===== src/rtl/axi_bridge_pkg.sv =====
// Shared response codes, FSM state encodings and helpers for the AXI4-Lite CDC bridge.
package axi_bridge_pkg;

   localparam logic [1:0] RESP_OKAY   = 2'b00;
   localparam logic [1:0] RESP_SLVERR = 2'b10;
   localparam logic [1:0] RESP_DECERR = 2'b11;

   typedef enum logic [1:0] {W_IDLE, W_REQ, W_REL, W_RESP} w_state_t;
   typedef enum logic [1:0] {R_IDLE, R_REQ, R_REL, R_RESP} r_state_t;

   // Saturating add of up to two error events onto an 8-bit counter.
   function automatic logic [7:0] sat_add8(input logic [7:0] a, input logic [1:0] b);
      logic [8:0] s;
      s = {1'b0, a} + 9'(b);
      return s[8] ? 8'hFF : s[7:0];
   endfunction

endpackage


===== src/rtl/ack_sync.sv =====
// Per-bit flop chain bringing foreign-domain ack levels into the AXI clock domain.
module ack_sync #(
   parameter int unsigned WIDTH  = 1,
   parameter int unsigned STAGES = 2
) (
   input  logic             clk,
   input  logic             rst_n,
   input  logic [WIDTH-1:0] d,
   output logic [WIDTH-1:0] q
);

   logic [STAGES-1:0][WIDTH-1:0] sync_q;

   always_ff @(posedge clk or negedge rst_n) begin
      if (!rst_n) sync_q <= '0;
      else        sync_q <= {sync_q[STAGES-2:0], d};
   end

   assign q = sync_q[STAGES-1];

endmodule


===== src/rtl/axi_lite_cdc_bridge.sv =====
// AXI4-Lite slave forwarding single-beat accesses to N_CH core register ports via
// four-phase req/ack handshakes with synchronised acks, timeout, decode errors and irq.
module axi_lite_cdc_bridge
   import axi_bridge_pkg::*;
#(
   parameter int unsigned C_S_AXI_DATA_WIDTH = 32,
   parameter int unsigned C_S_AXI_ADDR_WIDTH = 8,
   parameter int unsigned N_CH               = 2,
   parameter int unsigned SYNC_STAGES        = 2,
   parameter int unsigned TIMEOUT_CYC        = 1023
) (
   input  logic                               s_axi_aclk,
   input  logic                               s_axi_aresetn,
   input  logic [C_S_AXI_ADDR_WIDTH-1:0]      s_axi_awaddr,
   input  logic                               s_axi_awvalid,
   output logic                               s_axi_awready,
   input  logic [C_S_AXI_DATA_WIDTH-1:0]      s_axi_wdata,
   input  logic [C_S_AXI_DATA_WIDTH/8-1:0]    s_axi_wstrb,
   input  logic                               s_axi_wvalid,
   output logic                               s_axi_wready,
   output logic [1:0]                         s_axi_bresp,
   output logic                               s_axi_bvalid,
   input  logic                               s_axi_bready,
   input  logic [C_S_AXI_ADDR_WIDTH-1:0]      s_axi_araddr,
   input  logic                               s_axi_arvalid,
   output logic                               s_axi_arready,
   output logic [C_S_AXI_DATA_WIDTH-1:0]      s_axi_rdata,
   output logic [1:0]                         s_axi_rresp,
   output logic                               s_axi_rvalid,
   input  logic                               s_axi_rready,
   output logic                               irq,
   input  logic                               irq_clr,
   output logic [7:0]                         err_cnt,
   output logic [C_S_AXI_ADDR_WIDTH-1:0]      core_wr_addr,
   output logic [C_S_AXI_DATA_WIDTH-1:0]      core_wr_data,
   output logic [C_S_AXI_DATA_WIDTH/8-1:0]    core_wr_strb,
   output logic [N_CH-1:0]                    core_wr_req,
   input  logic [N_CH-1:0]                    core_wr_ack,
   output logic [C_S_AXI_ADDR_WIDTH-1:0]      core_rd_addr,
   output logic [N_CH-1:0]                    core_rd_req,
   input  logic [N_CH-1:0]                    core_rd_ack,
   input  logic [N_CH*C_S_AXI_DATA_WIDTH-1:0] core_rd_data
);

   localparam int unsigned DATA_W = C_S_AXI_DATA_WIDTH;
   localparam int unsigned ADDR_W = C_S_AXI_ADDR_WIDTH;
   localparam int unsigned STRB_W = DATA_W / 8;
   localparam int unsigned CH_W   = (N_CH < 2) ? 1 : $clog2(N_CH);
   localparam int unsigned TMO_W  = (TIMEOUT_CYC < 2) ? 1 : $clog2(TIMEOUT_CYC);
   localparam bit          TMO_EN = (TIMEOUT_CYC != 0);
   localparam logic [CH_W:0]    N_CH_V   = (CH_W+1)'(N_CH);
   localparam logic [TMO_W-1:0] TMO_LAST = TMO_W'(TMO_EN ? TIMEOUT_CYC - 32'd1 : 32'd0);

   function automatic logic ch_bad(input logic [CH_W-1:0] ch);
      return {1'b0, ch} >= N_CH_V;
   endfunction

   logic [N_CH-1:0] wr_ack_s, rd_ack_s;

   ack_sync #(.WIDTH(N_CH), .STAGES(SYNC_STAGES)) u_wr_sync (
      .clk(s_axi_aclk), .rst_n(s_axi_aresetn), .d(core_wr_ack), .q(wr_ack_s));
   ack_sync #(.WIDTH(N_CH), .STAGES(SYNC_STAGES)) u_rd_sync (
      .clk(s_axi_aclk), .rst_n(s_axi_aresetn), .d(core_rd_ack), .q(rd_ack_s));

   // ---------------- write path ----------------
   w_state_t            w_state_q, w_state_d;
   logic                aw_got_q, aw_got_d, w_got_q, w_got_d;
   logic                awready_q, awready_d, wready_q, wready_d;
   logic [ADDR_W-1:0]   wr_addr_q, wr_addr_d;
   logic [DATA_W-1:0]   wr_data_q, wr_data_d;
   logic [STRB_W-1:0]   wr_strb_q, wr_strb_d;
   logic [CH_W-1:0]     wr_ch_q, wr_ch_d;
   logic [N_CH-1:0]     wr_req_q, wr_req_d;
   logic                bvalid_q, bvalid_d;
   logic [1:0]          bresp_q, bresp_d;
   logic [TMO_W-1:0]    wr_tmo_q, wr_tmo_d;
   logic                wr_err, wr_ack_sel, aw_hs, w_hs;

   assign aw_hs = s_axi_awvalid & awready_q;
   assign w_hs  = s_axi_wvalid & wready_q;

   always_comb begin
      wr_ack_sel = 1'b0;
      for (int i = 0; i < N_CH; i++)
         if (wr_ch_q == CH_W'(i)) wr_ack_sel = wr_ack_s[i];
   end

   always_comb begin
      w_state_d = w_state_q;
      aw_got_d  = aw_got_q;
      w_got_d   = w_got_q;
      awready_d = awready_q;
      wready_d  = wready_q;
      wr_addr_d = wr_addr_q;
      wr_data_d = wr_data_q;
      wr_strb_d = wr_strb_q;
      wr_ch_d   = wr_ch_q;
      wr_req_d  = wr_req_q;
      bvalid_d  = bvalid_q;
      bresp_d   = bresp_q;
      wr_tmo_d  = wr_tmo_q;
      wr_err    = 1'b0;
      case (w_state_q)
         W_IDLE: begin
            awready_d = 1'b1;
            wready_d  = 1'b1;
            if (aw_got_q) awready_d = 1'b0;
            if (w_got_q)  wready_d  = 1'b0;
            if (aw_hs) begin
               wr_addr_d = s_axi_awaddr;
               aw_got_d  = 1'b1;
               awready_d = 1'b0;
            end
            if (w_hs) begin
               wr_data_d = s_axi_wdata;
               wr_strb_d = s_axi_wstrb;
               w_got_d   = 1'b1;
               wready_d  = 1'b0;
            end
            if ((aw_got_q | aw_hs) && (w_got_q | w_hs)) begin
               aw_got_d = 1'b0;
               w_got_d  = 1'b0;
               wr_tmo_d = '0;
               wr_ch_d  = wr_addr_d[ADDR_W-1 -: CH_W];
               if (ch_bad(wr_ch_d)) begin
                  bvalid_d  = 1'b1;
                  bresp_d   = RESP_DECERR;
                  wr_err    = 1'b1;
                  w_state_d = W_RESP;
               end else begin
                  w_state_d = W_REQ;
               end
            end
         end
         // Req is only raised once the synced ack is seen low, so a late ack from an aborted
         // transfer can never complete this one.
         W_REQ: begin
            wr_tmo_d = wr_tmo_q + TMO_W'(1);
            if ((|wr_req_q) && wr_ack_sel) begin
               wr_req_d  = '0;
               w_state_d = W_REL;
            end else if (TMO_EN && wr_tmo_q == TMO_LAST) begin
               wr_req_d  = '0;
               bvalid_d  = 1'b1;
               bresp_d   = RESP_SLVERR;
               wr_err    = 1'b1;
               w_state_d = W_RESP;
            end else if (!(|wr_req_q) && !wr_ack_sel) begin
               wr_req_d = N_CH'(1) << wr_ch_q;
            end
         end
         W_REL: begin
            wr_tmo_d = wr_tmo_q + TMO_W'(1);
            if (!wr_ack_sel) begin
               bvalid_d  = 1'b1;
               bresp_d   = RESP_OKAY;
               w_state_d = W_RESP;
            end else if (TMO_EN && wr_tmo_q == TMO_LAST) begin
               bvalid_d  = 1'b1;
               bresp_d   = RESP_SLVERR;
               wr_err    = 1'b1;
               w_state_d = W_RESP;
            end
         end
         W_RESP: begin
            if (s_axi_bready) begin
               bvalid_d  = 1'b0;
               awready_d = 1'b1;
               wready_d  = 1'b1;
               w_state_d = W_IDLE;
            end
         end
         default: w_state_d = W_IDLE;
      endcase
   end

   always_ff @(posedge s_axi_aclk or negedge s_axi_aresetn) begin
      if (!s_axi_aresetn) begin
         w_state_q <= W_IDLE;
         aw_got_q  <= 1'b0;
         w_got_q   <= 1'b0;
         awready_q <= 1'b0;
         wready_q  <= 1'b0;
         wr_addr_q <= '0;
         wr_data_q <= '0;
         wr_strb_q <= '0;
         wr_ch_q   <= '0;
         wr_req_q  <= '0;
         bvalid_q  <= 1'b0;
         bresp_q   <= RESP_OKAY;
         wr_tmo_q  <= '0;
      end else begin
         w_state_q <= w_state_d;
         aw_got_q  <= aw_got_d;
         w_got_q   <= w_got_d;
         awready_q <= awready_d;
         wready_q  <= wready_d;
         wr_addr_q <= wr_addr_d;
         wr_data_q <= wr_data_d;
         wr_strb_q <= wr_strb_d;
         wr_ch_q   <= wr_ch_d;
         wr_req_q  <= wr_req_d;
         bvalid_q  <= bvalid_d;
         bresp_q   <= bresp_d;
         wr_tmo_q  <= wr_tmo_d;
      end
   end

   // ---------------- read path ----------------
   r_state_t            r_state_q, r_state_d;
   logic                arready_q, arready_d;
   logic [ADDR_W-1:0]   rd_addr_q, rd_addr_d;
   logic [CH_W-1:0]     rd_ch_q, rd_ch_d;
   logic [N_CH-1:0]     rd_req_q, rd_req_d;
   logic                rvalid_q, rvalid_d;
   logic [1:0]          rresp_q, rresp_d;
   logic [DATA_W-1:0]   rdata_q, rdata_d, rd_sel;
   logic [TMO_W-1:0]    rd_tmo_q, rd_tmo_d;
   logic                rd_err, rd_ack_sel;

   always_comb begin
      rd_ack_sel = 1'b0;
      rd_sel     = '0;
      for (int i = 0; i < N_CH; i++) begin
         if (rd_ch_q == CH_W'(i)) begin
            rd_ack_sel = rd_ack_s[i];
            rd_sel     = core_rd_data[i*DATA_W +: DATA_W];
         end
      end
   end

   always_comb begin
      r_state_d = r_state_q;
      arready_d = arready_q;
      rd_addr_d = rd_addr_q;
      rd_ch_d   = rd_ch_q;
      rd_req_d  = rd_req_q;
      rvalid_d  = rvalid_q;
      rresp_d   = rresp_q;
      rdata_d   = rdata_q;
      rd_tmo_d  = rd_tmo_q;
      rd_err    = 1'b0;
      case (r_state_q)
         R_IDLE: begin
            arready_d = 1'b1;
            if (s_axi_arvalid && arready_q) begin
               rd_addr_d = s_axi_araddr;
               rd_ch_d   = s_axi_araddr[ADDR_W-1 -: CH_W];
               arready_d = 1'b0;
               rd_tmo_d  = '0;
               if (ch_bad(rd_ch_d)) begin
                  rvalid_d  = 1'b1;
                  rresp_d   = RESP_DECERR;
                  rdata_d   = '0;
                  rd_err    = 1'b1;
                  r_state_d = R_RESP;
               end else begin
                  r_state_d = R_REQ;
               end
            end
         end
         R_REQ: begin
            rd_tmo_d = rd_tmo_q + TMO_W'(1);
            if ((|rd_req_q) && rd_ack_sel) begin
               rdata_d   = rd_sel;
               rd_req_d  = '0;
               r_state_d = R_REL;
            end else if (TMO_EN && rd_tmo_q == TMO_LAST) begin
               rd_req_d  = '0;
               rvalid_d  = 1'b1;
               rresp_d   = RESP_SLVERR;
               rdata_d   = '0;
               rd_err    = 1'b1;
               r_state_d = R_RESP;
            end else if (!(|rd_req_q) && !rd_ack_sel) begin
               rd_req_d = N_CH'(1) << rd_ch_q;
            end
         end
         R_REL: begin
            rd_tmo_d = rd_tmo_q + TMO_W'(1);
            if (!rd_ack_sel) begin
               rvalid_d  = 1'b1;
               rresp_d   = RESP_OKAY;
               r_state_d = R_RESP;
            end else if (TMO_EN && rd_tmo_q == TMO_LAST) begin
               rvalid_d  = 1'b1;
               rresp_d   = RESP_SLVERR;
               rdata_d   = '0;
               rd_err    = 1'b1;
               r_state_d = R_RESP;
            end
         end
         R_RESP: begin
            if (s_axi_rready) begin
               rvalid_d  = 1'b0;
               arready_d = 1'b1;
               r_state_d = R_IDLE;
            end
         end
         default: r_state_d = R_IDLE;
      endcase
   end

   always_ff @(posedge s_axi_aclk or negedge s_axi_aresetn) begin
      if (!s_axi_aresetn) begin
         r_state_q <= R_IDLE;
         arready_q <= 1'b0;
         rd_addr_q <= '0;
         rd_ch_q   <= '0;
         rd_req_q  <= '0;
         rvalid_q  <= 1'b0;
         rresp_q   <= RESP_OKAY;
         rdata_q   <= '0;
         rd_tmo_q  <= '0;
      end else begin
         r_state_q <= r_state_d;
         arready_q <= arready_d;
         rd_addr_q <= rd_addr_d;
         rd_ch_q   <= rd_ch_d;
         rd_req_q  <= rd_req_d;
         rvalid_q  <= rvalid_d;
         rresp_q   <= rresp_d;
         rdata_q   <= rdata_d;
         rd_tmo_q  <= rd_tmo_d;
      end
   end

   // ---------------- error counter and sticky irq ----------------
   logic       irq_q, irq_d;
   logic [7:0] err_cnt_q, err_cnt_d;

   always_comb begin
      err_cnt_d = sat_add8(err_cnt_q, 2'(wr_err) + 2'(rd_err));
      irq_d     = (irq_q & ~irq_clr) | wr_err | rd_err;
   end

   always_ff @(posedge s_axi_aclk or negedge s_axi_aresetn) begin
      if (!s_axi_aresetn) begin
         irq_q     <= 1'b0;
         err_cnt_q <= '0;
      end else begin
         irq_q     <= irq_d;
         err_cnt_q <= err_cnt_d;
      end
   end

   assign s_axi_awready = awready_q;
   assign s_axi_wready  = wready_q;
   assign s_axi_bvalid  = bvalid_q;
   assign s_axi_bresp   = bresp_q;
   assign s_axi_arready = arready_q;
   assign s_axi_rvalid  = rvalid_q;
   assign s_axi_rresp   = rresp_q;
   assign s_axi_rdata   = rdata_q;
   assign core_wr_addr  = wr_addr_q;
   assign core_wr_data  = wr_data_q;
   assign core_wr_strb  = wr_strb_q;
   assign core_wr_req   = wr_req_q;
   assign core_rd_addr  = rd_addr_q;
   assign core_rd_req   = rd_req_q;
   assign irq           = irq_q;
   assign err_cnt       = err_cnt_q;

endmodule


===== config.mk =====
export PLATFORM = asap7
export DESIGN_NAME = axi_lite_cdc_bridge
export DESIGN_NICKNAME = d
export VERILOG_FILES = /design/src/rtl/axi_bridge_pkg.sv /design/src/rtl/ack_sync.sv /design/src/rtl/axi_lite_cdc_bridge.sv
export SDC_FILE = /design/constraint.sdc
export NUM_CORES = 1
export LEC_CHECK = 0
export BUFFER_PORTS_ARGS = -buffer_cell BUFx2_ASAP7_75t_R
export CORE_MARGIN = 1.5
export CORE_UTILIZATION = 51
export CORNER = WC
export CTS_CLUSTER_SIZE = 16
export DETAILED_ROUTE_END_ITERATION = 7
export PLACE_DENSITY = 0.79
export SYNTH_ARGS = -nofsm -noshare
export SYNTH_HDL_FRONTEND = slang
export SYNTH_SLANG_ARGS = --single-unit

===== constraint.sdc =====
# times in ps, capacitances in fF
create_clock -name s_axi_aclk -period 760 [get_ports s_axi_aclk]
set_clock_uncertainty 10 [all_clocks]
set_input_delay 38 -clock s_axi_aclk [delete_from_list [all_inputs] [get_ports s_axi_aclk]]
set_output_delay 38 -clock s_axi_aclk [all_outputs]
set_load 1 [all_outputs]

==> results of run 1 <==
==> cells in the mapped netlist, types with 2 or more instances <==
cell / number / area, sq um
OR3x1: 23 / 2.01
XOR2x2: 3 / 0.481
BUFx2: 32 / 2.33
AO32x1: 3 / 0.350
NOR2x1: 55 / 4.81
OA21x2: 24 / 2.45
AO21x2: 2 / 0.204
OR2x2: 8 / 0.700
AO21x1: 108 / 9.45
INVx1: 133 / 5.82
AND4x1: 5 / 0.510
OA211x2: 6 / 0.700
OAI21x1: 16 / 1.87
OA22x2: 2 / 0.292
AND2x2: 59 / 5.16
OR5x1: 4 / 0.467
BUFx6f: 3 / 0.437
AO33x2: 32 / 4.67
AOI21x1: 6 / 0.700
BUFx3: 4 / 0.350
OR4x1: 9 / 0.919
AND3x1: 11 / 0.962
AOI22x1: 3 / 0.437
DFFASRHQNx1: 141 / 53.5
NAND2x1: 20 / 1.75
==> worst paths after layout <==
kind                                  end  slack, ps  cells after the start
hold / removal                        irq          7                      5
min in group asynchronous  u_wr_sync.q[1]         16                      5
max in group asynchronous  s_axi_rdata[3]        648                      5
hold reg to reg            u_rd_sync.q[0]         50                      1
setup / recovery               err_cnt[6]        146                     10
setup reg to reg               err_cnt[6]        146                     10
==> report_power, final <==
part           switching [W]  internal (W)
logic               0.000221      0.000252
clock network      0.0000726     0.0000986
registers          0.0000513      0.000249
==> layer usage <==
metal	vias up	GRT usage (%)	wire length [um]
M3	971	23.8	1560
M1	3575	-	-
M5	4	4.02	147
M4	159	4.97	466
M7	-	0	0
M6	2	0	0
M2	5165	24.9	953
==> final cells by class <==
| type | instances | share of cell area (%) |
|---|---|---|
| clock buffer | 22 | 2.85 |
| clock inverter | 10 | 0.600 |
| inverter | 134 | 3.85 |
| multi-input combinational | 411 | 26.6 |
| sequential | 141 | 34.9 |
| tap | 104 | 1.98 |
| tie | 141 | 4.03 |
| timing repair buffer | 526 | 25.2 |
==> critical path, cell delays in order, from the launching register on <==
cell,delay [ps]
DFFASRHQNx1,146
INVx1,71
NAND2x1,68
OAI22x1,49
NAND2x1,25
INVx1,22
FAx1,54
OR3x1,45
OR2x2,33
OR3x1,24
OA21x2,31
==> metrics by stage <==
| step | util (%) | setup slack [ps] | area, sq um | power, W | std cells |
|---|---|---|---|---|---|
| after floorplan | - | 196 | 109 | 0.000587 | 866 |
| after global placement | 63.6 | 164 | 127 | 0.000681 | 1169 |
| after detailed placement | 63.6 | 158 | 127 | 0.000685 | 1169 |
| after CTS | 75.2 | 148 | 150 | 0.000917 | 1444 |
| after global routing | 76.8 | 124 | 153 | 0.000974 | 1489 |
| final | 76.8 | 146 | 153 | 0.000945 | 1489 |
==> logic make-up after synthesis <==
kind of cell / count (synthesis) / share of synthesized area, %
buffers and inverters: 173 / 8.72
flip-flops: 141 / 51.8
AND/OR/NAND/NOR: 198 / 17.2
other: 1 / 0.0424
AO/OA/AOI/OAI: 208 / 21.4
XOR/XNOR: 4 / 0.622
adder cells (fa/ha/maj): 1 / 0.198
==> registers in the layout, indices dropped and copies added, names as in the netlist, 2 cells and up <==
register / cells
err_cnt: 8
s_axi_bresp: 2
u_wr_sync.q: 2
u_rd_sync.sync_q: 2
core_rd_req: 2
s_axi_rresp: 2
core_wr_data: 32
r_state_q: 2
w_state_q: 2
core_wr_req: 2
u_rd_sync.q: 2
core_wr_addr: 8
rd_tmo_q: 10
u_wr_sync.sync_q: 2
core_wr_strb: 4
core_rd_addr: 8
wr_tmo_q: 10
s_axi_rdata: 32
==> results.ini, run 1 <==
[clock_tree]
clockBufferDepth = 2
cts_made_buffers = 17
cts_root_buf = BUFx4
cts_tree = done
cts_max_level = 4
postCtsSetupBuffers = 0
clkLatencyLatePin_ps = 125
cts_hold_buffers = 243
clock-sinks = 141
cts.reportedPaths.clkPinSlew_ps = 23

[floorplan]
io_pins = 234
dieArea_sq_um = 297
chipWidth_um = 17.2
initial_core_util_pct = 51.8
num_rows = 52
die_h_um = 17.2
core_area_sq_um = 199

[critical_path]
cp.required_ps = 840
worstReg2RegStart = r_state_q[1]
cp-startpoint = r_state_q[1]
critPathKind = register to register
start_kind = register
worstPathMaxFanout = 11
crit_arrival_ps = 693
end_kind = register

[placement]
port-buffer-count = 233
routabilityCongestion = 0.550
hpwl_mm = 1.77

[layout]
seqCellArea_sq_um = 53.5
num-nets-final = 1501
syn_to_final_growth_pct = 48.4
final_common_cell = BUFx2
final_cell_mix = BUFx2, DFFASRHQNx1, TIEHIx1, INVx1, AO21x1
fillers = 862
layout-drive-gt1-share_pct = 50.6
multi_input_area_sq_um = 40.7
diodes = 0

[route]
wl_mm = 3.13
route.detailed.drc = 0
wire_per_inst_um = 2.10
vias = 9876
dr.pass1.iters = 4
drtAntennaViolNets = 0
viasPerCell = 6.63
drt-initial-drc-count = 266

[sta]
drv_slew = 0
setup_tns_ps = 0
worstMarginPinSlew_ps = 218
relSlewSlack_pct = 31.9
hold_viol_final = 0
setup_viol = 0
fmax_mhz = 1630
layout_min_cycle_time_ps = 614
hold_ws_ps = 7.46
fin_crit_sh_pct = 80.8
rsz0062_at_grt = false

[global_routing]
grt_remaining_overflow = 0
grt_pass1_wl_mm = 4.55
grt_pass1_vias = 8793
grt_usage_pct = 11.8
grt_max_degree = 86

[min_path]
hp-class = input pin to register
min-delay-start = irq_clr

[yosys]
synth_cell_types = 39
ys_seq_area_share_pct = 51.8
syn-cell-area_sq_um = 103
synth_ff_type = DFFASRHQNx1
syn_inst = 726
ys_ff_latch = 141
ys_warn_count = 1
synth.avg_cell_area_sq_um = 0.142
async_flop_share_pct = 100

[outcome]
status = finished clean

[pwr]
power_density_nw_per_um2 = 6170
vdd_drop_max_mv = 2.22
p_leak_nw = 1540

[flow_run]
maxCapViolations = 0

(Power assumes the default switching activity.)
==> inputs of run 2 (changes only) <==
- clock period: 760 -> 632 ps (I/O delays scaled with it)
==> results.ini, run 2 (same netlist as run 1, synthesis figures left out) <==
[critical_path]
crit_buf_inv = 2  ; unchanged
max_stage_delay_ps = 114  ; -32 ps
worstPathCellList = OR4x1 > OR4x2 > INVx2 > NAND2x1 > INVx1 > FAx1 > OR3x1 > OR2x2 > OR3x1 > OA21x2
critPathKind = register to register
r2r_end = err_cnt[6]
worstPathMaxFanout = 7  ; -4
cp.required_ps = 743  ; -97 ps
critPathTopFamily = simple AND/OR/NAND/NOR gates
worstReg2RegStart = rd_tmo_q[5]
worst-r2r-cell-count = 10  ; unchanged
start_kind = register
r2r_slack_ps = 38  ; -109 ps
end_kind = register
critPathSlowestCell = DFFASRHQNx1
crit_top_cell = OR3x1
crit_arrival_ps = 705  ; +12 ps

[clock_tree]
cts_tree = done
cts_root_buf = BUFx4
cts.reportedPaths.clkPinSlew_ps = 26  ; +3 ps
clockBufferDepth = 2  ; unchanged
cts_made_buffers = 17  ; unchanged
postCtsSetupBuffers = 0  ; unchanged
cts_hold_buffers = 242  ; -0.41%
cts_max_level = 4  ; unchanged
clock-sinks = 141  ; unchanged
clkLatencyLatePin_ps = 126  ; about the same

[layout]
final_common_cell = BUFx2
final_cell_mix = BUFx2, DFFASRHQNx1, TIEHIx1, INVx1, AO21x1
final_area_sq_um = 155  ; +1.3%
syn_to_final_growth_pct = 50.3
diodes = 0  ; unchanged
num-nets-final = 1520  ; +1.3%
fillers = 828  ; -3.9%
seqCellArea_sq_um = 53.5  ; unchanged
final_cells = 1508  ; +1.3%
layout-drive-gt1-share_pct = 51.3  ; +0.67 points
multi_input_area_sq_um = 40.7  ; unchanged

[sta]
setup_viol = 0  ; unchanged
layout_min_cycle_time_ps = 594  ; -19.5 ps
fin_crit_sh_pct = 94.0  ; +13 points
setup_slack_ps = 37.7  ; -109 ps
rsz0062_at_grt = false
hold_viol_final = 0  ; unchanged
worstMarginPinSlew_ps = 219  ; +0.464 ps
fmax_mhz = 1680  ; +3.3%
relSlewSlack_pct = 31.7  ; -0.14 points
setup_tns_ps = 0  ; unchanged
drv_slew = 0  ; unchanged

[pwr]
p_leak_nw = 1560  ; +1.1%
combPwrFrac_pct = 51.0  ; +0.9 points
p_switching_w = 0.000415  ; +21%
power_density_nw_per_um2 = 7240  ; +17%
switching_share_pct = 37.0  ; +0.53 points
p_int_w = 0.000706  ; +18%
pwr-share-clk_pct = 17.5  ; -0.6 points
seqPwrFrac_pct = 31.6  ; -0.2 points
vdd_drop_max_mv = 2.73  ; +23%

[min_path]
hp-class = input pin to register
min_to = core_wr_data[11]
min-delay-start = s_axi_wdata[11]
whs_path_depth = 5  ; unchanged

[route]
vias = 9767  ; -1.1%
dr.pass1.iters = 4  ; unchanged
drtAntennaViolNets = 0  ; unchanged
drt-initial-drc-count = 299  ; +12%
wire_per_inst_um = 1.93  ; -8.1%
viasPerCell = 6.48  ; -2.3%
wl_mm = 2.91  ; -6.9%
route.detailed.drc = 0  ; unchanged

[floorplan]
io_pins = 234  ; unchanged
chipWidth_um = 17.2  ; unchanged
num_rows = 52  ; unchanged
initial_core_util_pct = 51.8  ; unchanged
die_h_um = 17.2  ; unchanged
core_area_sq_um = 199  ; unchanged
dieArea_sq_um = 297  ; unchanged

[placement]
dp.cells = 1176  ; +0.60%
place_area_sq_um = 127  ; +0.47%
port-buffer-count = 233  ; unchanged
place_ws_ps = 41.7  ; -117 ps
routabilityCongestion = 0.560  ; +1.8%
hpwl_mm = 1.80  ; +1.9%

[global_routing]
grt_remaining_overflow = 0  ; unchanged
grt_pass1_wl_mm = 4.46  ; -1.9%
grt_max_degree = 77  ; -10%
grt_pass1_vias = 8896  ; +1.2%
grt_usage_pct = 11.4  ; -0.35 points

[outcome]
status = finished clean

[flow_run]
maxCapViolations = 0  ; unchanged

-- run 2: cell types whose count changed in the layout (fill, tap and decap cells not counted), moves of 2 or more --
cell	previous run	this run
INVx4	3	1
BUFx5	2	0
INVx5	2	5
BUFx2	522	539
BUFx6f	1	3
BUFx10	20	16
BUFx3	0	2
CKINVDCx6p67	0	3
-- run 2: how the worst max path moves through the flow --
| stage | start | end | slack [ps] | depth (start not counted) |
|---|---|---|---|---|
| floorplan | rd_tmo_q[5] | err_cnt[6] | 68 | 10 |
| global placement | rd_tmo_q[5] | err_cnt[6] | 49 | 10 |
| detailed placement | rd_tmo_q[5] | err_cnt[6] | 42 | 10 |
| CTS | rd_tmo_q[5] | err_cnt[6] | 41 | 10 |
| global route | rd_tmo_q[5] | err_cnt[6] | 23 | 10 |
| finish | rd_tmo_q[5] | err_cnt[6] | 38 | 10 |
-- run 2: tightest hold or removal path: cells and delay by family --
kind	cells	cell delay, ps
buf+inv	4	104
compound gates	1	29
-- run 2: through the flow --
stage               utilization [%]  hold slack, ps  total power, W
global placement               63.9            28.5        0.000824
CTS                            75.7           -54.7         0.00110
floorplan                         -           -6.65        0.000706
finish                         77.8            5.53         0.00112
global route                   77.8         0.00626         0.00116
detailed placement             63.9            28.8        0.000829
-- run 2: cell type report --
cell class | instances | area share (%)
Clock buffer | 17 | 2.17
Clock inverter | 15 | 1.59
Inverter | 134 | 3.80
Multi-Input combinational cell | 411 | 26.2
Sequential cell | 141 | 34.4
Tap cell | 104 | 1.95
Tie cell | 141 | 3.97
Timing Repair Buffer | 545 | 25.8
-- run 2: power by group through the flow --
stage / sequential [W] / clock, W / combinational [W]
after global routing: 0.000359 / 0.000204 / 0.000600
final: 0.000355 / 0.000196 / 0.000572
after CTS: 0.000352 / 0.000197 / 0.000549
after floorplan: 0.000345 / 0 / 0.000361
after detailed placement: 0.000355 / 0 / 0.000474
after global placement: 0.000354 / 0 / 0.000470
-- run 2: metal layers --
| layer | wire length [um] | part of all wire, % | GRT usage, % |
|---|---|---|---|
| M7 | 0 | 0 | 0 |
| M6 | 0 | 0 | 0 |
| M5 | 111 | 3.8 | 3.09 |
| M4 | 462 | 16 | 5.73 |
| M3 | 1460 | 50 | 23.2 |
| M2 | 882 | 30 | 23.9 |
==> inputs of run 3 (changes only) <==
- PLACE_DENSITY: 0.79 -> 0.76
==> results.ini, run 3 (same netlist as run 1, synthesis figures left out) <==
[clock_tree]
cts_root_buf = BUFx4
cts_made_buffers = 17  ; unchanged
clkLatencyLatePin_ps = 123  ; -2 ps
cts_max_level = 4  ; unchanged
clock-sinks = 141  ; unchanged
cts_tree = done
cts.reportedPaths.clkPinSlew_ps = 25  ; about the same
clockBufferDepth = 2  ; unchanged
postCtsSetupBuffers = 0  ; unchanged

[critical_path]
cp-startpoint = rd_tmo_q[5]
r2r_slack_ps = 39  ; about the same
crit_arrival_ps = 702  ; -3 ps
worst-r2r-cell-count = 10  ; unchanged
worstPathCellList = OR4x1 > OR4x2 > INVx2 > NAND2x1 > INVx1 > FAx1 > OR3x1 > OR2x2 > OR3x1 > OA21x2
end_kind = register
endpoint = err_cnt[6]
crit_top_cell = OR3x1
critPathSlowestCell = DFFASRHQNx1
cp.required_ps = 741  ; -2 ps
max_stage_delay_ps = 113  ; about the same
critPathKind = register to register
start_kind = register
r2r_end = err_cnt[6]
worstReg2RegStart = rd_tmo_q[5]
worstPathMaxFanout = 7  ; unchanged

[route]
route.detailed.drc = 0  ; unchanged
wire_per_inst_um = 1.93  ; about the same
vias = 9746  ; -0.22%
drt-initial-drc-count = 253  ; -15%
viasPerCell = 6.42  ; -0.87%
wirelength_m2_um = 928  ; +5.2%
wl_mm = 2.93  ; +0.65%
drtAntennaViolNets = 0  ; unchanged
dr.pass1.iters = 4  ; unchanged
wl_m3_mm = 1.47  ; +0.75%
top_layer = M5
m4_length_um = 400  ; -13%

[sta]
rsz0062_at_grt = false
fin_crit_sh_pct = 93.9  ; -0.18 points
fmax_mhz = 1690  ; +0.19%
worstMarginPinSlew_ps = 211  ; -7.35 ps
layout_min_cycle_time_ps = 593  ; -1.14 ps
setup_tns_ps = 0  ; unchanged
drv_slew = 0  ; unchanged
relSlewSlack_pct = 34.0  ; +2.3 points
setup_viol = 0  ; unchanged
hold_ws_ps = 6.12  ; +0.596 ps
hold_viol_final = 0  ; unchanged

[layout]
fillers = 881  ; +6.4%
final_cell_mix = BUFx2, DFFASRHQNx1, TIEHIx1, INVx1, AO21x1
seqCellArea_sq_um = 53.5  ; unchanged
num-nets-final = 1530  ; +0.66%
layout-drive-gt1-share_pct = 51.6  ; +0.34 points
final_common_cell = BUFx2
diodes = 0  ; unchanged
multi_input_area_sq_um = 40.7  ; unchanged
syn_to_final_growth_pct = 50.7

[pwr]
seqPwrFrac_pct = 31.5  ; about the same
pwr-share-clk_pct = 17.5  ; about the same
p_switching_w = 0.000411  ; -1.0%
power_density_nw_per_um2 = 7240  ; about the same
vdd_drop_max_mv = 2.63  ; -3.4%
switching_share_pct = 36.5  ; -0.47 points
p_int_w = 0.000713  ; +1.0%
p_leak_nw = 1580  ; +0.99%
combPwrFrac_pct = 51.0  ; about the same

[placement]
routabilityCongestion = 0.567  ; +1.1%
hpwl_mm = 1.81  ; +0.33%
port-buffer-count = 233  ; unchanged

[global_routing]
grt_usage_pct = 11.2  ; -0.21 points
grt_pass1_wl_mm = 4.36  ; -2.2%
grt_pass1_vias = 8918  ; +0.25%
grt_remaining_overflow = 0  ; unchanged
grt_max_degree = 88  ; +14%

[floorplan]
die_h_um = 17.2  ; unchanged
core_area_sq_um = 199  ; unchanged
chipWidth_um = 17.2  ; unchanged
dieArea_sq_um = 297  ; unchanged
io_pins = 234  ; unchanged
initial_core_util_pct = 51.8  ; unchanged
num_rows = 52  ; unchanged

[flow_run]
maxCapViolations = 0  ; unchanged

[outcome]
status = finished clean

[min_path]
hp-class = input pin to register

run 3: routing by layer:
metal / up-vias / track usage (%)
M7: - / 0
M6: 0 / 0
M5: 0 / 3.70
M4: 142 / 5.25
M3: 811 / 22.5
M2: 5160 / 23.5
M1: 3633 / -
run 3: final cells by class:
| cell class | instances | area share (%) |
|---|---|---|
| sequential | 141 | 34.4 |
| clock inverter | 13 | 1.10 |
| multi-input combinational | 411 | 26.2 |
| timing repair buffer | 555 | 26.3 |
| inverter | 134 | 3.79 |
| tap | 104 | 1.95 |
| clock buffer | 19 | 2.41 |
| tie | 141 | 3.96 |
run 3: per-stage QoR:
stage / utilization (%) / setup WS [ps] / cells / cell area (sq um) / total power, W
after CTS: 75.8 / 41.6 / 1456 / 151 / 0.00110
final: 78.0 / 38.9 / 1518 / 156 / 0.00113
after global routing: 78.0 / 20.7 / 1518 / 156 / 0.00117
after global placement: 64.0 / 47.4 / 1179 / 128 / 0.000826
after detailed placement: 64.0 / 42.4 / 1179 / 128 / 0.000831
after floorplan: - / 68.3 / 866 / 109 / 0.000706
run 3: worst max-delay path, delay by kind of cell (launching register included):
family	cells	cell delay, ps
adder cells (fa/ha/maj)	1	45
buffers and inverters	2	56
AO/OA/AOI/OAI	1	27
flip-flops	1	113
AND/OR/NAND/NOR	6	337
run 3: power groups by stage:
stage                     clock, W  sequential (W)  combinational [W]
after floorplan                  0        0.000345           0.000361
after global placement           0        0.000354           0.000472
after detailed placement         0        0.000355           0.000476
after CTS                 0.000198        0.000352           0.000550
after global routing      0.000206        0.000359           0.000601
final                     0.000197        0.000355           0.000574
run 3: how the worst min path moves through the flow:
stage	startpoint	end	slack, ps	cells past startpoint
4_1_cts	core_rd_ack[0]	u_rd_sync.sync_q[0]	-55	3
3_5_place_dp	core_rd_ack[0]	u_rd_sync.sync_q[0]	29	1
3_3_place_gp	core_wr_ack[0]	u_wr_sync.sync_q[0]	28	1
6_report	s_axi_wdata[3]	core_wr_data[3]	6	5
2_1_floorplan	s_axi_aresetn	aw_got_q	-7	0
5_1_grt	s_axi_wdata[29]	core_wr_data[29]	-1	5
run 3: what timing repair did:
| item | in CTS | in global routing |
|---|---|---|
| setup endpoints to repair | 0 | 0 |
| hold buffers | 245 | 62 |
| endpoints found under the hold margin | 189 | 31 |
